The PDK used here is ASAP7 with modified .lib files: the timing, capacitance and power values were changed, while the .lef, .gds and wire RC files are unchanged. All results below are for the modified .lib, and differ from what the original PDK gives.

## src/rtl/cory_rgb2yuv.sv

```systemverilog
// rtl/cory_rgb2yuv.sv - two-stage RGB to YCbCr (BT.601 studio range) pipeline with valid/ready back-pressure
module cory_rgb2yuv (
    input  logic        clk,
    input  logic        reset,
    input  logic        i_a_v,
    input  logic [23:0] i_a_d,
    output logic        o_a_r,
    output logic        o_z_v,
    output logic [23:0] o_z_d,
    input  logic        i_z_r
);

    // Stage 1 state: valid flag and the three rounded multiply-accumulate sums
    logic               v1_q, v1_d;
    logic signed [17:0] y1_q, y1_d;
    logic signed [17:0] cb1_q, cb1_d;
    logic signed [17:0] cr1_q, cr1_d;

    // Stage 2 state: valid flag and the packed output pixel
    logic               v2_q, v2_d;
    logic [23:0]        z2_q, z2_d;

    logic               en1, en2;
    logic signed [17:0] r_s, g_s, b_s;

    // Shift out the fractional bits, add the component offset and saturate to a byte.
    // The shift is arithmetic so negative chroma sums floor toward minus infinity.
    function automatic logic [7:0] clamp_off(input logic signed [17:0] sum,
                                             input logic signed [17:0] off);
        logic signed [17:0] t;
        t = (sum >>> 8) + off;
        if (t < 18'sd0) begin
            clamp_off = 8'h00;
        end else if (t > 18'sd255) begin
            clamp_off = 8'hff;
        end else begin
            clamp_off = t[7:0];
        end
    endfunction

    // Stage enables: a stage may advance when it is empty or the stage after it advances
    always_comb begin
        en2   = !v2_q || i_z_r;
        en1   = !v1_q || en2;
        o_a_r = en1;
    end

    // Stage 1 next state: widen the channels and form the weighted sums with the +128 rounding term
    always_comb begin
        r_s   = $signed({10'd0, i_a_d[23:16]});
        g_s   = $signed({10'd0, i_a_d[15:8]});
        b_s   = $signed({10'd0, i_a_d[7:0]});
        v1_d  = v1_q;
        y1_d  = y1_q;
        cb1_d = cb1_q;
        cr1_d = cr1_q;
        if (en1) begin
            v1_d  = i_a_v;
            y1_d  = (18'sd66 * r_s) + (18'sd129 * g_s) + (18'sd25 * b_s) + 18'sd128;
            cb1_d = (18'sd112 * b_s) - (18'sd38 * r_s) - (18'sd74 * g_s) + 18'sd128;
            cr1_d = (18'sd112 * r_s) - (18'sd94 * g_s) - (18'sd18 * b_s) + 18'sd128;
        end
    end

    // Stage 2 next state: scale, offset, clamp and pack {Y, Cb, Cr}
    always_comb begin
        v2_d = v2_q;
        z2_d = z2_q;
        if (en2) begin
            v2_d = v1_q;
            z2_d = {clamp_off(y1_q, 18'sd16),
                    clamp_off(cb1_q, 18'sd128),
                    clamp_off(cr1_q, 18'sd128)};
        end
    end

    // Pipeline registers; reset discards every in-flight pixel and clears the data path
    always_ff @(posedge clk) begin
        if (reset) begin
            v1_q  <= 1'b0;
            y1_q  <= '0;
            cb1_q <= '0;
            cr1_q <= '0;
            v2_q  <= 1'b0;
            z2_q  <= '0;
        end else begin
            v1_q  <= v1_d;
            y1_q  <= y1_d;
            cb1_q <= cb1_d;
            cr1_q <= cr1_d;
            v2_q  <= v2_d;
            z2_q  <= z2_d;
        end
    end

    // Outputs come straight from the stage 2 flops
    always_comb begin
        o_z_v = v2_q;
        o_z_d = z2_q;
    end

endmodule

```

## config.mk

```make
export PLATFORM = asap7
export DESIGN_NAME = cory_rgb2yuv
export DESIGN_NICKNAME = d
export VERILOG_FILES = /design/src/rtl/cory_rgb2yuv.sv
export SDC_FILE = /design/constraint.sdc
export NUM_CORES = 1
export LEC_CHECK = 0
export ABC_AREA = 1
export BC_NLDM_LIB_FILES = /design/modified/asap7sc7p5t_AO_RVT_FF_nldm_211120.lib /design/modified/asap7sc7p5t_INVBUF_RVT_FF_nldm_220122.lib /design/modified/asap7sc7p5t_OA_RVT_FF_nldm_211120.lib /design/modified/asap7sc7p5t_SIMPLE_RVT_FF_nldm_211120.lib /design/modified/asap7sc7p5t_SEQ_RVT_FF_nldm_220123.lib
export BUFFER_PORTS_ARGS = -buffer_cell BUFx2_ASAP7_75t_R
export CAP_MARGIN = 20
export CORE_ASPECT_RATIO = 0.7
export CORE_MARGIN = 2
export CORE_UTILIZATION = 35
export CORNER = BC
export CTS_BUF_LIST = BUFx8_ASAP7_75t_R
export CTS_CLUSTER_DIAMETER = 50
export DETAILED_ROUTE_END_ITERATION = 7
export PLACE_DENSITY = 0.61
export SLEW_MARGIN = 30
export SYNTH_ARGS = -nofsm -noshare
export SYNTH_HDL_FRONTEND = slang
export SYNTH_SLANG_ARGS = --single-unit
```

## constraint.sdc

```tcl
# times in ps, capacitances in fF
create_clock -name clk -period 790 [get_ports clk]
set_clock_uncertainty 15 [all_clocks]
set_input_delay 0 -clock clk [delete_from_list [all_inputs] [get_ports clk]]
set_output_delay 0 -clock clk [all_outputs]
set_load 1 [all_outputs]
```

## asap7_excerpts/config.mk

```make
# From asap7/config.mk (excerpt)
# A value set with ?= is a default, which the design's own settings replace.
export DONT_USE_CELLS          = *x1p*_ASAP7* *xp*_ASAP7*
export DONT_USE_CELLS          += SDF* ICG*
export MIN_ROUTING_LAYER       ?= M2
export MIN_CLK_ROUTING_LAYER   ?= M4
export MAX_ROUTING_LAYER       ?= M7
```

## asap7_excerpts/tech.lef

```lef
# From asap7/lef/asap7_tech_1x_201209.lef (excerpt)
LAYER M2
  TYPE ROUTING ;
  DIRECTION HORIZONTAL ;
  WIDTH 0.018 ;
  PITCH 0.045 0.036 ;
END M2
LAYER M3
  TYPE ROUTING ;
  DIRECTION VERTICAL ;
  PITCH 0.036 ;
  WIDTH 0.018 ;
END M3
LAYER M4
  TYPE ROUTING ;
  DIRECTION HORIZONTAL ;
  PITCH 0.048 ;
  WIDTH 0.024 ;
END M4
LAYER M5
  TYPE ROUTING ;
  DIRECTION VERTICAL ;
  PITCH 0.048 ;
  WIDTH 0.024 ;
END M5
LAYER M6
  TYPE ROUTING ;
  DIRECTION HORIZONTAL ;
  PITCH 0.064 ;
  WIDTH 0.032 ;
END M6
LAYER M7
  TYPE ROUTING ;
  DIRECTION VERTICAL ;
  PITCH 0.064 ;
  WIDTH 0.032 ;
  TYPE ROUTING ;
  DIRECTION VERTICAL ;
END M7
# From asap7/lef/asap7sc7p5t_28_R_1x_220121a.lef (excerpt)
SITE asap7sc7p5t
  CLASS CORE ;
  SIZE 0.054 BY 0.270 ;
END asap7sc7p5t
```

## asap7_excerpts/setRC.tcl

```tcl
# From asap7/setRC.tcl (excerpt)
# Resistance in kohm and capacitance in fF, per um of wire. Final timing uses extracted values instead.
set_layer_rc -layer M2 -resistance 4.62311E-02 -capacitance 1.84542E-01
set_layer_rc -layer M3 -resistance 3.63251E-02 -capacitance 1.53955E-01
set_layer_rc -layer M4 -resistance 2.03083E-02 -capacitance 1.89434E-01
set_layer_rc -layer M5 -resistance 1.93005E-02 -capacitance 1.71593E-01
set_layer_rc -layer M6 -resistance 1.18619E-02 -capacitance 1.76146E-01
set_layer_rc -layer M7 -resistance 1.25311E-02 -capacitance 1.47030E-01
set_wire_rc -signal -resistance 3.23151E-02 -capacitance 1.73323E-01
set_wire_rc -clock -resistance 5.13971E-02 -capacitance 1.44549E-01
```

## asap7_excerpts/modified/cells.lib

```liberty
/* Modified .lib (not the original ASAP7 values) */
/* An excerpt, not the whole library; the values are the modified ones that the flow read. Cells:
   for some kinds of gate, the type with the most instances after synthesis. It also covers part of
   the worst setup path after synthesis. Delay tables are given for some arcs of that path, cut to
   the rows and columns near its slews and loads. Where several tables fit an arc's edges, the
   slowest sets its delay; tables that set no delay on this path are left out. Further tables are
   examples, with their first few index points only. Units and nominal conditions, the same in each
   file, are given once. Other cells, attributes and tables are omitted. */
/* /design/modified/asap7sc7p5t_AO_RVT_FF_nldm_211120.lib (modified) */
library (asap7sc7p5t_AO_RVT_FF_nldm_211120) {
  delay_model : table_lookup;
  capacitive_load_unit (1,ff);
  leakage_power_unit : "1pW";
  time_unit : "1ps";
  voltage_unit : "1V";
  nom_voltage : 0.77;
  lu_table_template (delay_template_7x7_x1) {
    variable_1 : input_net_transition;
    variable_2 : total_output_net_capacitance;
  }
  power_lut_template (power_template_7x7_x1) {
    variable_1 : input_transition_time;
    variable_2 : total_output_net_capacitance;
  }
  cell (AOI21x1_ASAP7_75t_R) {
    area : 0.11664;
    leakage_power () {
      value : 42.0122;
    }
    pin (Y) {
      direction : output;
      function : "(!A1 * !B) + (!A2 * !B)";
      max_capacitance : 23.04;
      timing () {
        related_pin : "A1";
        timing_sense : negative_unate;
        timing_type : combinational;
        cell_rise (delay_template_7x7_x1) {
          index_1 ("5, 10");
          index_2 ("0.72, 1.44, 2.88");
          values ( \
            "4.27267, 5.47704, 7.78732", \
            "4.9168, 6.14203, 8.47626" \
          );
        }
      }
      internal_power () {
        related_pin : "B";
        when : "(!A1 * !A2)";
        rise_power (power_template_7x7_x1) {
          index_1 ("5, 10, 20");
          index_2 ("0.36, 0.72");
          values ( \
            "0.269584, 0.273553", \
            "0.265047, 0.267249", \
            "0.268571, 0.269358" \
          );
        }
      }
    }
    pin (A1) {
      direction : input;
      capacitance : 1.27698;
      rise_capacitance : 1.25998;
      fall_capacitance : 1.27698;
    }
    pin (A2) {
      direction : input;
      capacitance : 1.12246;
      rise_capacitance : 1.12151;
      fall_capacitance : 1.12246;
    }
    pin (B) {
      direction : input;
      capacitance : 1.27887;
      rise_capacitance : 1.27887;
      fall_capacitance : 1.2763;
    }
  }
}
/* /design/modified/asap7sc7p5t_INVBUF_RVT_FF_nldm_220122.lib (modified) */
library (asap7sc7p5t_INVBUF_RVT_FF_nldm_211120) {
  lu_table_template (delay_template_7x7_x1) {
    variable_1 : input_net_transition;
    variable_2 : total_output_net_capacitance;
  }
  cell (BUFx2_ASAP7_75t_R) {
    area : 0.0729;
    leakage_power () {
      value : 33.0519;
    }
    pin (Y) {
      direction : output;
      function : "A";
      max_capacitance : 92.16;
      timing () {
        related_pin : "A";
        timing_sense : positive_unate;
        timing_type : combinational;
        cell_fall (delay_template_7x7_x1) {
          index_1 ("5, 10");
          index_2 ("2.88, 5.76, 11.52");
          values ( \
            "9.83146, 12.2352, 16.6087", \
            "10.8644, 13.2497, 17.6219" \
          );
        }
      }
    }
    pin (A) {
      direction : input;
      capacitance : 0.571272;
      rise_capacitance : 0.571272;
      fall_capacitance : 0.570939;
    }
  }
  cell (INVx1_ASAP7_75t_R) {
    area : 0.04374;
    leakage_power () {
      value : 12.7203;
    }
    pin (Y) {
      direction : output;
      function : "!A";
      max_capacitance : 46.08;
      timing () {
        related_pin : "A";
        timing_sense : negative_unate;
        timing_type : combinational;
        cell_rise (delay_template_7x7_x1) {
          index_1 ("10, 20, 40");
          index_2 ("2.88, 5.76, 11.52, 23.04");
          values ( \
            "8.18233, 13.1221, 22.9252, 42.4978", \
            "10.4483, 15.3906, 25.1626, 44.6896", \
            "13.9365, 19.8956, 29.8225, 49.4275" \
          );
        }
      }
    }
    pin (A) {
      direction : input;
      capacitance : 0.635856;
      rise_capacitance : 0.635821;
      fall_capacitance : 0.635856;
    }
  }
}
/* /design/modified/asap7sc7p5t_OA_RVT_FF_nldm_211120.lib (modified) */
library (asap7sc7p5t_OA_RVT_FF_nldm_211120) {
  lu_table_template (delay_template_7x7_x1) {
    variable_1 : input_net_transition;
    variable_2 : total_output_net_capacitance;
  }
  cell (OAI21x1_ASAP7_75t_R) {
    area : 0.11664;
    leakage_power () {
      value : 50.366;
    }
    pin (Y) {
      direction : output;
      function : "(!A1 * !A2) + (!B)";
      max_capacitance : 46.08;
      timing () {
        related_pin : "A2";
        timing_sense : negative_unate;
        timing_type : combinational;
        cell_rise (delay_template_7x7_x1) {
          index_1 ("5, 10, 20");
          index_2 ("5.76, 11.52");
          values ( \
            "11.905, 20.3739", \
            "12.6173, 21.0985", \
            "14.0286, 22.51" \
          );
        }
      }
    }
    pin (A1) {
      direction : input;
      capacitance : 1.48705;
      rise_capacitance : 1.48705;
      fall_capacitance : 1.4699;
    }
    pin (A2) {
      direction : input;
      capacitance : 1.2947;
      rise_capacitance : 1.29313;
      fall_capacitance : 1.2947;
    }
    pin (B) {
      direction : input;
      capacitance : 1.65467;
      rise_capacitance : 1.65392;
      fall_capacitance : 1.65467;
    }
  }
}
/* /design/modified/asap7sc7p5t_SIMPLE_RVT_FF_nldm_211120.lib (modified) */
library (asap7sc7p5t_SIMPLE_RVT_FF_nldm_250407) {
  lu_table_template (delay_template_7x7) {
    variable_1 : input_net_transition;
    variable_2 : total_output_net_capacitance;
  }
  power_lut_template (power_template_7x7) {
    variable_1 : input_transition_time;
    variable_2 : total_output_net_capacitance;
  }
  cell (AND2x2_ASAP7_75t_R) {
    area : 0.08748;
    cell_leakage_power : 65.8004;
    leakage_power () {
      value : 65.8004;
    }
    pin (Y) {
      direction : output;
      function : "(A * B)";
      max_capacitance : 92.16;
      timing () {
        related_pin : "A";
        timing_sense : positive_unate;
        timing_type : combinational;
        cell_rise (delay_template_7x7) {
          index_1 ("5, 10, 20");
          index_2 ("1.44, 2.88");
          values ( \
            "8.35609, 9.7869", \
            "8.91383, 10.3433", \
            "9.90922, 11.3462" \
          );
        }
      }
    }
    pin (A) {
      direction : input;
      capacitance : 0.63339;
      rise_capacitance : 0.63339;
      fall_capacitance : 0.620744;
    }
    pin (B) {
      direction : input;
      capacitance : 0.646252;
      rise_capacitance : 0.645276;
      fall_capacitance : 0.646252;
    }
  }
  cell (FAx1_ASAP7_75t_R) {
    area : 0.20412;
    cell_leakage_power : 71.2607;
    leakage_power () {
      value : 71.2607;
    }
    pin (CON) {
      direction : output;
      function : "(!A * !B) + (!A * !CI) + (!B * !CI)";
      max_capacitance : 46.08;
      timing () {
        related_pin : "B";
        timing_sense : negative_unate;
        timing_type : combinational;
        when : "(A * !CI)";
        cell_fall (delay_template_7x7) {
          index_1 ("10, 20, 40");
          index_2 ("1.44, 2.88");
          values ( \
            "11.971, 16.2292", \
            "14.0756, 18.372", \
            "17.7132, 22.6438" \
          );
        }
      }
      internal_power () {
        related_pin : "CI";
        rise_power (power_template_7x7) {
          index_1 ("5, 10, 20");
          index_2 ("0.72, 1.44");
          values ( \
            "0.620176, 0.624447", \
            "0.611049, 0.617747", \
            "0.596688, 0.606457" \
          );
        }
      }
    }
    pin (SN) {
      direction : output;
      function : "(A * B * !CI) + (A * !B * CI) + (!A * B * CI) + (!A * !B * !CI)";
      max_capacitance : 46.08;
    }
    pin (A) {
      direction : input;
      capacitance : 2.32934;
      rise_capacitance : 2.32934;
      fall_capacitance : 2.3272;
    }
    pin (B) {
      direction : input;
      capacitance : 2.55586;
      rise_capacitance : 2.55213;
      fall_capacitance : 2.55586;
    }
    pin (CI) {
      direction : input;
      capacitance : 1.88247;
      rise_capacitance : 1.87991;
      fall_capacitance : 1.88247;
    }
  }
  cell (NAND2x1_ASAP7_75t_R) {
    area : 0.08748;
    cell_leakage_power : 26.2882;
    leakage_power () {
      value : 26.2882;
    }
    pin (Y) {
      direction : output;
      function : "(!A) + (!B)";
      max_capacitance : 46.08;
      timing () {
        related_pin : "A";
        timing_sense : negative_unate;
        timing_type : combinational;
        cell_rise (delay_template_7x7) {
          index_1 ("5, 10");
          index_2 ("0.72, 1.44");
          values ( \
            "5.42846, 6.83004", \
            "6.57579, 7.98574" \
          );
        }
      }
    }
    pin (A) {
      direction : input;
      capacitance : 0.981872;
      rise_capacitance : 0.981872;
      fall_capacitance : 0.951232;
    }
    pin (B) {
      direction : input;
      capacitance : 0.9833;
      rise_capacitance : 0.981835;
      fall_capacitance : 0.9833;
    }
  }
  cell (NOR2x1_ASAP7_75t_R) {
    area : 0.08748;
    cell_leakage_power : 17.4317;
    leakage_power () {
      value : 17.4317;
    }
    pin (Y) {
      direction : output;
      function : "(!A * !B)";
      max_capacitance : 46.08;
      timing () {
        related_pin : "A";
        timing_sense : negative_unate;
        timing_type : combinational;
        cell_fall (delay_template_7x7) {
          index_1 ("5, 10, 20");
          index_2 ("0.72, 1.44");
          values ( \
            "4.80691, 6.03813", \
            "5.84747, 7.09085", \
            "7.43026, 9.00643" \
          );
        }
      }
    }
    pin (A) {
      direction : input;
      capacitance : 0.860658;
      rise_capacitance : 0.831673;
      fall_capacitance : 0.860658;
    }
    pin (B) {
      direction : input;
      capacitance : 0.87231;
      rise_capacitance : 0.87231;
      fall_capacitance : 0.870762;
    }
  }
  cell (OR3x1_ASAP7_75t_R) {
    area : 0.08748;
    cell_leakage_power : 28.3946;
    leakage_power () {
      value : 28.3946;
    }
    pin (Y) {
      direction : output;
      function : "(A) + (B) + (C)";
      max_capacitance : 46.08;
    }
    pin (A) {
      direction : input;
      capacitance : 0.542567;
      rise_capacitance : 0.542567;
      fall_capacitance : 0.541548;
    }
    pin (B) {
      direction : input;
      capacitance : 0.508945;
      rise_capacitance : 0.499212;
      fall_capacitance : 0.508945;
    }
    pin (C) {
      direction : input;
      capacitance : 0.536402;
      rise_capacitance : 0.525525;
      fall_capacitance : 0.536402;
    }
  }
  cell (OR4x1_ASAP7_75t_R) {
    area : 0.10206;
    pin (Y) {
      direction : output;
      function : "(A) + (B) + (C) + (D)";
      max_capacitance : 46.08;
      timing () {
        related_pin : "C";
        timing_sense : positive_unate;
        timing_type : combinational;
        cell_fall (delay_template_7x7) {
          index_1 ("10, 20, 40");
          index_2 ("1.44, 2.88, 5.76");
          values ( \
            "14.6745, 17.0764, 21.1168", \
            "15.5738, 17.9759, 22.0177", \
            "17.1464, 19.5786, 23.6633" \
          );
        }
      }
    }
    pin (A) {
      direction : input;
      capacitance : 0.545252;
      rise_capacitance : 0.545252;
      fall_capacitance : 0.543965;
    }
    pin (B) {
      direction : input;
      capacitance : 0.509325;
      rise_capacitance : 0.49978;
      fall_capacitance : 0.509325;
    }
    pin (C) {
      direction : input;
      capacitance : 0.508237;
      rise_capacitance : 0.497723;
      fall_capacitance : 0.508237;
    }
    pin (D) {
      direction : input;
      capacitance : 0.523268;
      rise_capacitance : 0.511836;
      fall_capacitance : 0.523268;
    }
  }
  cell (XNOR2x2_ASAP7_75t_R) {
    area : 0.16038;
    pin (Y) {
      direction : output;
      function : "(A * B) + (!A * !B)";
      max_capacitance : 92.16;
      timing () {
        related_pin : "B";
        timing_sense : negative_unate;
        timing_type : combinational;
        when : "!A";
        cell_fall (delay_template_7x7) {
          index_1 ("20, 40, 80");
          index_2 ("1.44, 2.88");
          values ( \
            "26.5636, 29.0508", \
            "29.1008, 31.5652", \
            "32.6524, 35.0982" \
          );
        }
      }
    }
    pin (A) {
      direction : input;
      capacitance : 1.03895;
      rise_capacitance : 1.0328;
      fall_capacitance : 1.03895;
    }
    pin (B) {
      direction : input;
      capacitance : 0.973766;
      rise_capacitance : 0.973766;
      fall_capacitance : 0.881488;
    }
  }
  cell (XOR2x2_ASAP7_75t_R) {
    area : 0.16038;
    cell_leakage_power : 104.095;
    leakage_power () {
      value : 104.095;
    }
    pin (Y) {
      direction : output;
      function : "(A * !B) + (!A * B)";
      max_capacitance : 92.16;
    }
    pin (A) {
      direction : input;
      capacitance : 0.955993;
      rise_capacitance : 0.88197;
      fall_capacitance : 0.955993;
    }
    pin (B) {
      direction : input;
      capacitance : 1.03847;
      rise_capacitance : 1.03847;
      fall_capacitance : 1.03219;
    }
  }
}
/* /design/modified/asap7sc7p5t_SEQ_RVT_FF_nldm_220123.lib (modified) */
library (asap7sc7p5t_SEQ_RVT_FF_nldm_220123) {
  lu_table_template (delay_template_7x7) {
    variable_1 : input_net_transition;
    variable_2 : total_output_net_capacitance;
  }
  power_lut_template (passive_power_template_7x1) {
    variable_1 : input_transition_time;
  }
  cell (DFFHQNx1_ASAP7_75t_R) {
    area : 0.2916;
    leakage_power () {
      value : 60.2792;
    }
    pin (QN) {
      direction : output;
      function : "IQN";
      max_capacitance : 46.08;
      timing () {
        related_pin : "CLK";
        timing_sense : non_unate;
        timing_type : rising_edge;
        cell_rise (delay_template_7x7) {
          index_1 ("5, 10, 20");
          index_2 ("0.72, 1.44, 2.88");
          values ( \
            "25.3162, 27.8147, 31.8997", \
            "26.4959, 28.9645, 33.0541", \
            "28.4188, 30.9188, 35.003" \
          );
        }
      }
    }
    pin (CLK) {
      direction : input;
      capacitance : 0.417608;
      rise_capacitance : 0.413959;
      fall_capacitance : 0.417608;
      internal_power () {
        when : "(!D * !QN)";
        fall_power (passive_power_template_7x1) {
          index_1 ("5, 10, 20");
          values ( \
            "0.58395, 0.579237, 0.575042" \
          );
        }
      }
    }
    pin (D) {
      direction : input;
      capacitance : 0.49708;
      rise_capacitance : 0.49708;
      fall_capacitance : 0.495405;
    }
    ff (IQN,IQNN) {
      clocked_on : "CLK";
      next_state : "!D";
    }
  }
}
```

Results with the modified .lib:
# Word-level counts from Yosys, hierarchy flattened
# Index checks and enable logic that the tools add are counted.
# op_classes
n_addsub	12
mul	9
n_div	0
order_cmp	6
eq_ne	0
n_shift	0
mux	6
bitwise	0
n_reduce_logical	4
# op_table
operator	count
2-to-1 mux 8 bit	6
multiplier 6 x 8 -> 14 bit, first input constant	3
adder 17 x 9 -> 18 bit, second input constant	2
greater-than comparator 11 x 9 -> 1 bit, second input constant	3
less-than comparator 11 x 1 -> 1 bit, second input constant	3
multiplier 5 x 8 -> 13 bit, first input constant	2
adder 10 x 9 -> 11 bit, second input constant	2
multiplier 3 x 8 -> 11 bit, first input constant	2
adder 17 x 13 -> 18 bit	1
adder 18 x 9 -> 18 bit, second input constant	1
adder 15 x 16 -> 17 bit	1
subtractor 16 x 14 -> 17 bit	1
subtractor 16 x 16 -> 17 bit	1
multiplier 8 x 8 -> 16 bit, first input constant	1
subtractor 15 x 14 -> 16 bit	1
subtractor 15 x 15 -> 16 bit	1
multiplier 4 x 8 -> 12 bit, first input constant	1
adder 10 x 6 -> 11 bit, second input constant	1
zero test 1 bit	2
logical OR 1 bit	2
# word_totals
register_bits	80
latchBits	0
ram_bits	0
mem_bits_ro	0
out_inout_bits	26
wordCells	43
n_memories	0

# Depth between registers and ports, before layout
# logic_depth
word_depth	4
ltp_mapped	32

# Least setup slack after synthesis
# Ideal clock, no wire load.
# synth_path
kind	input -> register
from	in i_a_d[11]
to	reg cr1_q[13]
setup_time_ps	11.2
arrival_time_ps	421.3
slack_ps	342.5
cell_stages	25
path_buffers	2
path_cell_list	BUFx3 BUFx2 INVx1 FAx1 XNOR2x2 FAx1 FAx1 FAx1 INVx1 FAx1 FAx1 FAx1 OAI21x1 OAI21x1 INVx2 NOR2x2 OAI21x1 FAx1 INVx1 OR4x1 OAI21x1 INVx1 AOI21x1 NOR2x1 AOI21x1
# synth_via
elab_chain_cells	4
# synth_lines
element	line	text
start: declaration	6	input logic [23:0] i_a_d,
multiplier 6 x 8 -> 14 bit	61	cr1_d = (18'sd112 * r_s) - (18'sd94 * g_s) - (18'sd18 * b_s) + 18'sd128;
subtractor 15 x 15 -> 16 bit	61	
subtractor 16 x 14 -> 17 bit	61	
adder 17 x 9 -> 18 bit	61	
end signal: assignment	90	cr1_q <= cr1_d;
end: declaration	17	logic signed [17:0] cr1_q, cr1_d;
# No other way between the ends.
# A chain may end at the register's enable or synchronous reset.

# Worst setup path in the final report
# layout_path
from	in i_a_d[12]
to	reg cr1_q[13]
# Same word-level chain as after synthesis.

# The excerpt's cells in the synthesized netlist
# synth_cells_by_type
cell	count	total_area_um2
INVx1	256	11.197
NOR2x1	137	11.985
AOI21x1	106	12.364
FAx1	95	19.391
NAND2x1	92	8.048
OAI21x1	82	9.564
AND2x2	79	6.911
XOR2x2	76	12.189
DFFHQNx1	50	14.580
BUFx2	38	2.770
XNOR2x2	30	4.811
OR3x1	12	1.050
OR4x1	7	0.714
other types (23)	254	26.652
total	1314	142.228

# Worst setup path after synthesis, arc by arc
# Ideal clock, no wire load.
# synth_path_start
kind	input -> register
input_arrival_ps	0.0
# synth_path_arcs
cell	arc	edge_in_out	input_transition_ps	output_load_fF	cell_delay_ps	t_out_ps
BUFx3	A->Y	fall->fall	0.0	6.85	10.0	10.0
BUFx2	A->Y	fall->fall	9.1	8.70	15.3	25.3
INVx1	A->Y	fall->rise	15.4	9.31	20.4	45.6
FAx1	B->CON	rise->fall	37.1	2.56	20.9	66.6
FAx1	CON->SN	fall->rise	27.4	1.62	13.5	80.1
XNOR2x2	B->Y	rise->fall	31.4	2.56	29.9	110.0
FAx1	B->SN	fall->fall	11.1	2.56	36.6	146.6
FAx1	B->CON	fall->rise	30.8	2.52	23.1	169.7
FAx1	CI->CON	rise->fall	33.3	1.99	17.5	187.2
FAx1	CON->SN	fall->rise	25.6	0.64	9.7	196.9
INVx1	A->Y	rise->fall	19.2	2.56	8.6	205.5
FAx1	B->CON	fall->rise	10.8	2.33	18.1	223.6
[... 3 more ...]	n/a	n/a	n/a	n/a	n/a	n/a
OAI21x1	A2->Y	fall->rise	8.9	6.18	13.1	294.7
INVx2	A->Y	rise->fall	24.2	4.84	8.8	303.5
NOR2x2	A->Y	fall->rise	11.0	1.99	6.2	309.7
OAI21x1	A1->Y	rise->fall	7.7	4.49	8.1	317.8
FAx1	CI->SN	fall->rise	14.6	3.94	48.4	366.3
INVx1	A->Y	rise->fall	56.6	3.29	14.5	380.8
OR4x1	C->Y	fall->fall	18.3	1.65	15.8	396.6
OAI21x1	B->Y	fall->rise	7.5	2.53	4.6	401.1
INVx1	A->Y	rise->fall	12.3	1.28	5.2	406.3
AOI21x1	A1->Y	fall->rise	6.1	0.83	4.6	410.9
NOR2x1	A->Y	rise->fall	6.5	1.12	5.8	416.7
AOI21x1	A2->Y	fall->rise	7.0	0.50	4.5	421.3
# synth_path_end
arrival_time_ps	421.3
required_ps	763.8
slack_ps	342.5

Results with the modified .lib:
==> key figures <==
Outcome
  • Status: finished clean

Critical path
  • Slowest library cell on the worst path: FAx1
  • Critical path capture point type: flip-flop
  • FF-to-FF Start: o_z_v$_SDFFE_PP0P_
  • Worst reg2reg setup slack: 566 ps
  • Worst reg2reg path depth: 7
  • Critical Path Source Type: primary input
  • WP data required: 793 ps
  • Worst-path maximum fanout: 14
  • CP Data Arrival Time: 442 ps
  • CP Cell Sequence: BUFx2 > INVx1 > FAx1 > XNOR2x2 > FAx1 > FAx1 > FAx1 > INVx1 > FAx1 > FAx1 > FAx1 > OAI21x1 > OAI21x1 > INVx2 > NOR2x2 > OAI21x1 > FAx1 > INVx1 > OR4x1 > OAI21x1 > INVx1 > AOI21x1 > NOR2x1 > AOI21x1
  • Cell family with most CP delay: adder cells
  • WS Path Type: primary input to flip-flop
  • Crit path largest cell delay: 51 ps
  • CP Buf/Inv Count: 6
  • Most frequent CP cell: FAx1
  • FF-to-FF End: cb1_q[16]$_SDFFE_PP0P_

Pwr
  • Reg power frac: 0.075
  • NetSw: 1.07 mW
  • Combinational fraction of design power: 0.897
  • Sw frac: 0.536
  • Pwr dens: 13,400 nW/um^2
  • Lkg Pwr: 49.8 nW
  • Peak VDD IR: 0.00469 V
  • Clk network pwr share: 0.029
  • Int Pwr: 921 uW

Timing
  • Max-slew violations: 0
  • Slew headroom: 0.646
  • Tmin final: 440 ps
  • Setup violators final: 0
  • Slew @ Worst Pin: 113 ps
  • RSZ-0062 raised after global routing: no
  • Fin Setup TNS: 0 ps
  • Max Clk Rate: 2270 MHz
  • Crit share post-route: 0.557
  • Hold Vio Cnt, Final: 0

Floorplan
  • Die ar.: 586 um^2
  • CORE AREA: 396 um^2
  • Row count: 61
  • # IOs: 54
  • Starting Density: 0.359
  • DIE WIDTH: 28.1 um
  • DIE HEIGHT: 20.9 um

Synth
  • Post-Syn Area per Cell: 0.108 um^2
  • Synth top area cells: FAx1 14%, DFFHQNx1 10%, AOI21x1 8.7%, XOR2x2 8.6%, NOR2x1 8.4%
  • XOR/XNOR Fraction of Synth Area: 0.124
  • Flops & latches, synth: 50
  • Synth top area share: 0.136
  • Main combinational cell family by area after synthesis: compound AO/OA/AOI/OAI gates
  • Register area share after synthesis: 0.103
  • Ys Warns: 1
  • Cells after synthesis: 1,314
  • Synth unique cells: 36
  • Synthesized Nets: 1,437
  • Adder-Cell Fraction of Synth Area: 0.140
  • Simple-Gate Fraction of Synth Area: 0.258
  • Synth async-reset ratio: 0
  • Dominant cell type by area after synthesis: FAx1
  • Most frequent cell after synthesis: INVx1
  • Commonest cells in the netlist: 256 x INVx1, 137 x NOR2x1, 106 x AOI21x1, 95 x FAx1, 92 x NAND2x1
  • Top FF cell, synth: DFFHQNx1
  • Post-synthesis compound-gate area fraction: 0.269
  • Synthesized area: 142 um^2

Finish
  • ANT cells: 0
  • Area Overhead vs Synth: 4.40%
  • Finished Layout Cells: 1,468
  • Fillcell total: 1,950
  • Share of layout cells above drive strength 1: 0.268
  • Final layout net count: 1,468

Global route
  • Total grt overflow: 0
  • Tot GR Track Use: 0.0619
  • Largest net degree at the start of global routing: 33
  • Vias in the first global route: 9,224
  • First-pass GRT wire length: 4760 um

Drt
  • First-pass iteration count of the detailed router: 4
  • Wire length on M2: 1410 um
  • Routed wl M4: 265 um
  • Routed WL per cell: 2.04 um
  • Final WL: 2990 um
  • Vias post-DR: 10,100
  • Routed Antenna Nets: 0
  • M3 WL: 1250 um
  • Detailed-route DRC error count: 0
  • Vias/cell: 6.88
  • Detailed Route Iter0 Violations: 185

CTS
  • H-tree levels: 2
  • Root buffer cell: BUFx8
  • CTS Buf Count: 5
  • Clock tree buffer depth: 2
  • Sinks on Clock Net: 50
  • Worst-path clk slew: 10 ps
  • Worst-Skew Late Latency: 24 ps
  • Post-CTS Setup Bufs: 0
  • CTS tree: built
  • Post_cts resized: 0

Place
  • Post-DP HPWL: 2620 um
  • Placer Congestion: 0.585
  • # placed instances: 1,444
  • IO Port Bufs: 53

Min path
  • Start point of the worst hold path: reset
  • Worst hold path type: primary input to flip-flop
  • Hold Path Depth: 7
  • WHS Endpoint: cr1_q[12]$_SDFFE_PP0P_

Flow run
  • Max-cap violations: 0
[flip-flops by register name, indices dropped and copies added (netlist names)]
register,cells
o_z_v,1
v1_q,1
y1_q,8
cr1_q,8
cb1_q,8
o_z_d,24
[tightest hold or removal path, stage by stage]
cell and delay [ps]:
BUFx2 6, BUFx2 7, BUFx2 7, BUFx2 7, BUFx2 10, AO21x1 8, NOR2x2 4
[per-stage QoR]
stage / setup slack (ps) / total power [mW] / cell area [um^2] / hold WS, ps / util
finish: 350 / 1.99 / 148 / 2.72 / 0.375
global route: 333 / 2.09 / 148 / 4.38 / 0.375
CTS: 350 / 2.00 / 148 / 2.64 / 0.375
detailed placement: 321 / 1.94 / 146 / -6.39 / 0.369
global placement: 326 / 1.93 / 146 / -6.46 / 0.369
floorplan: 342 / 1.79 / 142 / -13.8 / -
[layout make-up]
| cell class | count | area [um^2] | share of cell area |
|---|---|---|---|
| Clock buffer | 5 | 0.875 | 0.00589 |
| Sequential cell | 50 | 14.6 | 0.0982 |
| Inverter | 265 | 11.7 | 0.0789 |
| Tap cell | 122 | 3.56 | 0.0240 |
| Clock inverter | 3 | 0.233 | 0.00157 |
| Timing Repair Buffer | 69 | 5.03 | 0.0339 |
| Multi-Input combinational cell | 954 | 112 | 0.758 |
[layer usage]
layer | share of wire | global-route usage
M7 | 0 | 0
M4 | 0.089 | 0.0150
M2 | 0.47 | 0.170
M6 | 0 | 0
M5 | 0.025 | 0.0113
M3 | 0.42 | 0.106
[power by group through the flow]
stage / Combinational, mW / Sequential (mW) / Clock, mW
floorplan: 1.64 / 0.147 / 0
global placement: 1.78 / 0.151 / 0
detailed placement: 1.79 / 0.151 / 0
CTS: 1.79 / 0.149 / 0.0579
global route: 1.88 / 0.150 / 0.0607
finish: 1.78 / 0.149 / 0.0570
[cells by family (layout without fill, tap and decap cells)]
family | after synthesis | in the layout
and+or+nand+nor | 397 | 397
buffers and inverters | 310 | 342
DFF | 50 | 50
adders and majority gates | 99 | 99
xor gates and xnor gates | 110 | 110
AOI/OAI and AO/OA | 348 | 348
[cells in the final DEF (no fill, tap or decap), types with 7 or more instances in the layout]
cell      Yosys  routed
AOI21x1     106     106
OA21x2       58      58
NOR2x1      137     137
XOR2x2       76      76
NOR2x2       11      11
FAx1         95      95
NOR3x1       11      11
INVx1       256     256
OR4x1         7       7
OR3x1        12      12
AND3x1       34      34
BUFx2        38      69
DFFHQNx1     50      50
NAND2x1      92      92
OR2x2         8       8
AND2x2       79      79
OAI21x1      82      82
AO21x1       79      79
XNOR2x2      30      30
INVx2         9      10
[what timing repair did]
item | 4_1_cts | 5_1_grt
hold endpoints to repair | 28 | 0
hold buffers | 16 | 0
endpoints found under the setup margin | 0 | 0
[how the worst max path moves through the flow]
| stage | startpoint | end | slack [ps] | cells after the start |
|---|---|---|---|---|
| after global placement | i_a_d[12] | cr1_q[13]$_SDFFE_PP0P_ | 326 | 24 |
| after global routing | i_a_d[12] | cr1_q[13]$_SDFFE_PP0P_ | 333 | 24 |
| final | i_a_d[12] | cr1_q[13]$_SDFFE_PP0P_ | 350 | 24 |
| after floorplan | i_a_d[11] | cr1_q[13]$_SDFFE_PP0P_ | 342 | 25 |
| after detailed placement | i_a_d[11] | cr1_q[13]$_SDFFE_PP0P_ | 321 | 24 |
| after CTS | i_a_d[11] | cr1_q[13]$_SDFFE_PP0P_ | 350 | 24 |
Power figures use the tool's default switching activity.
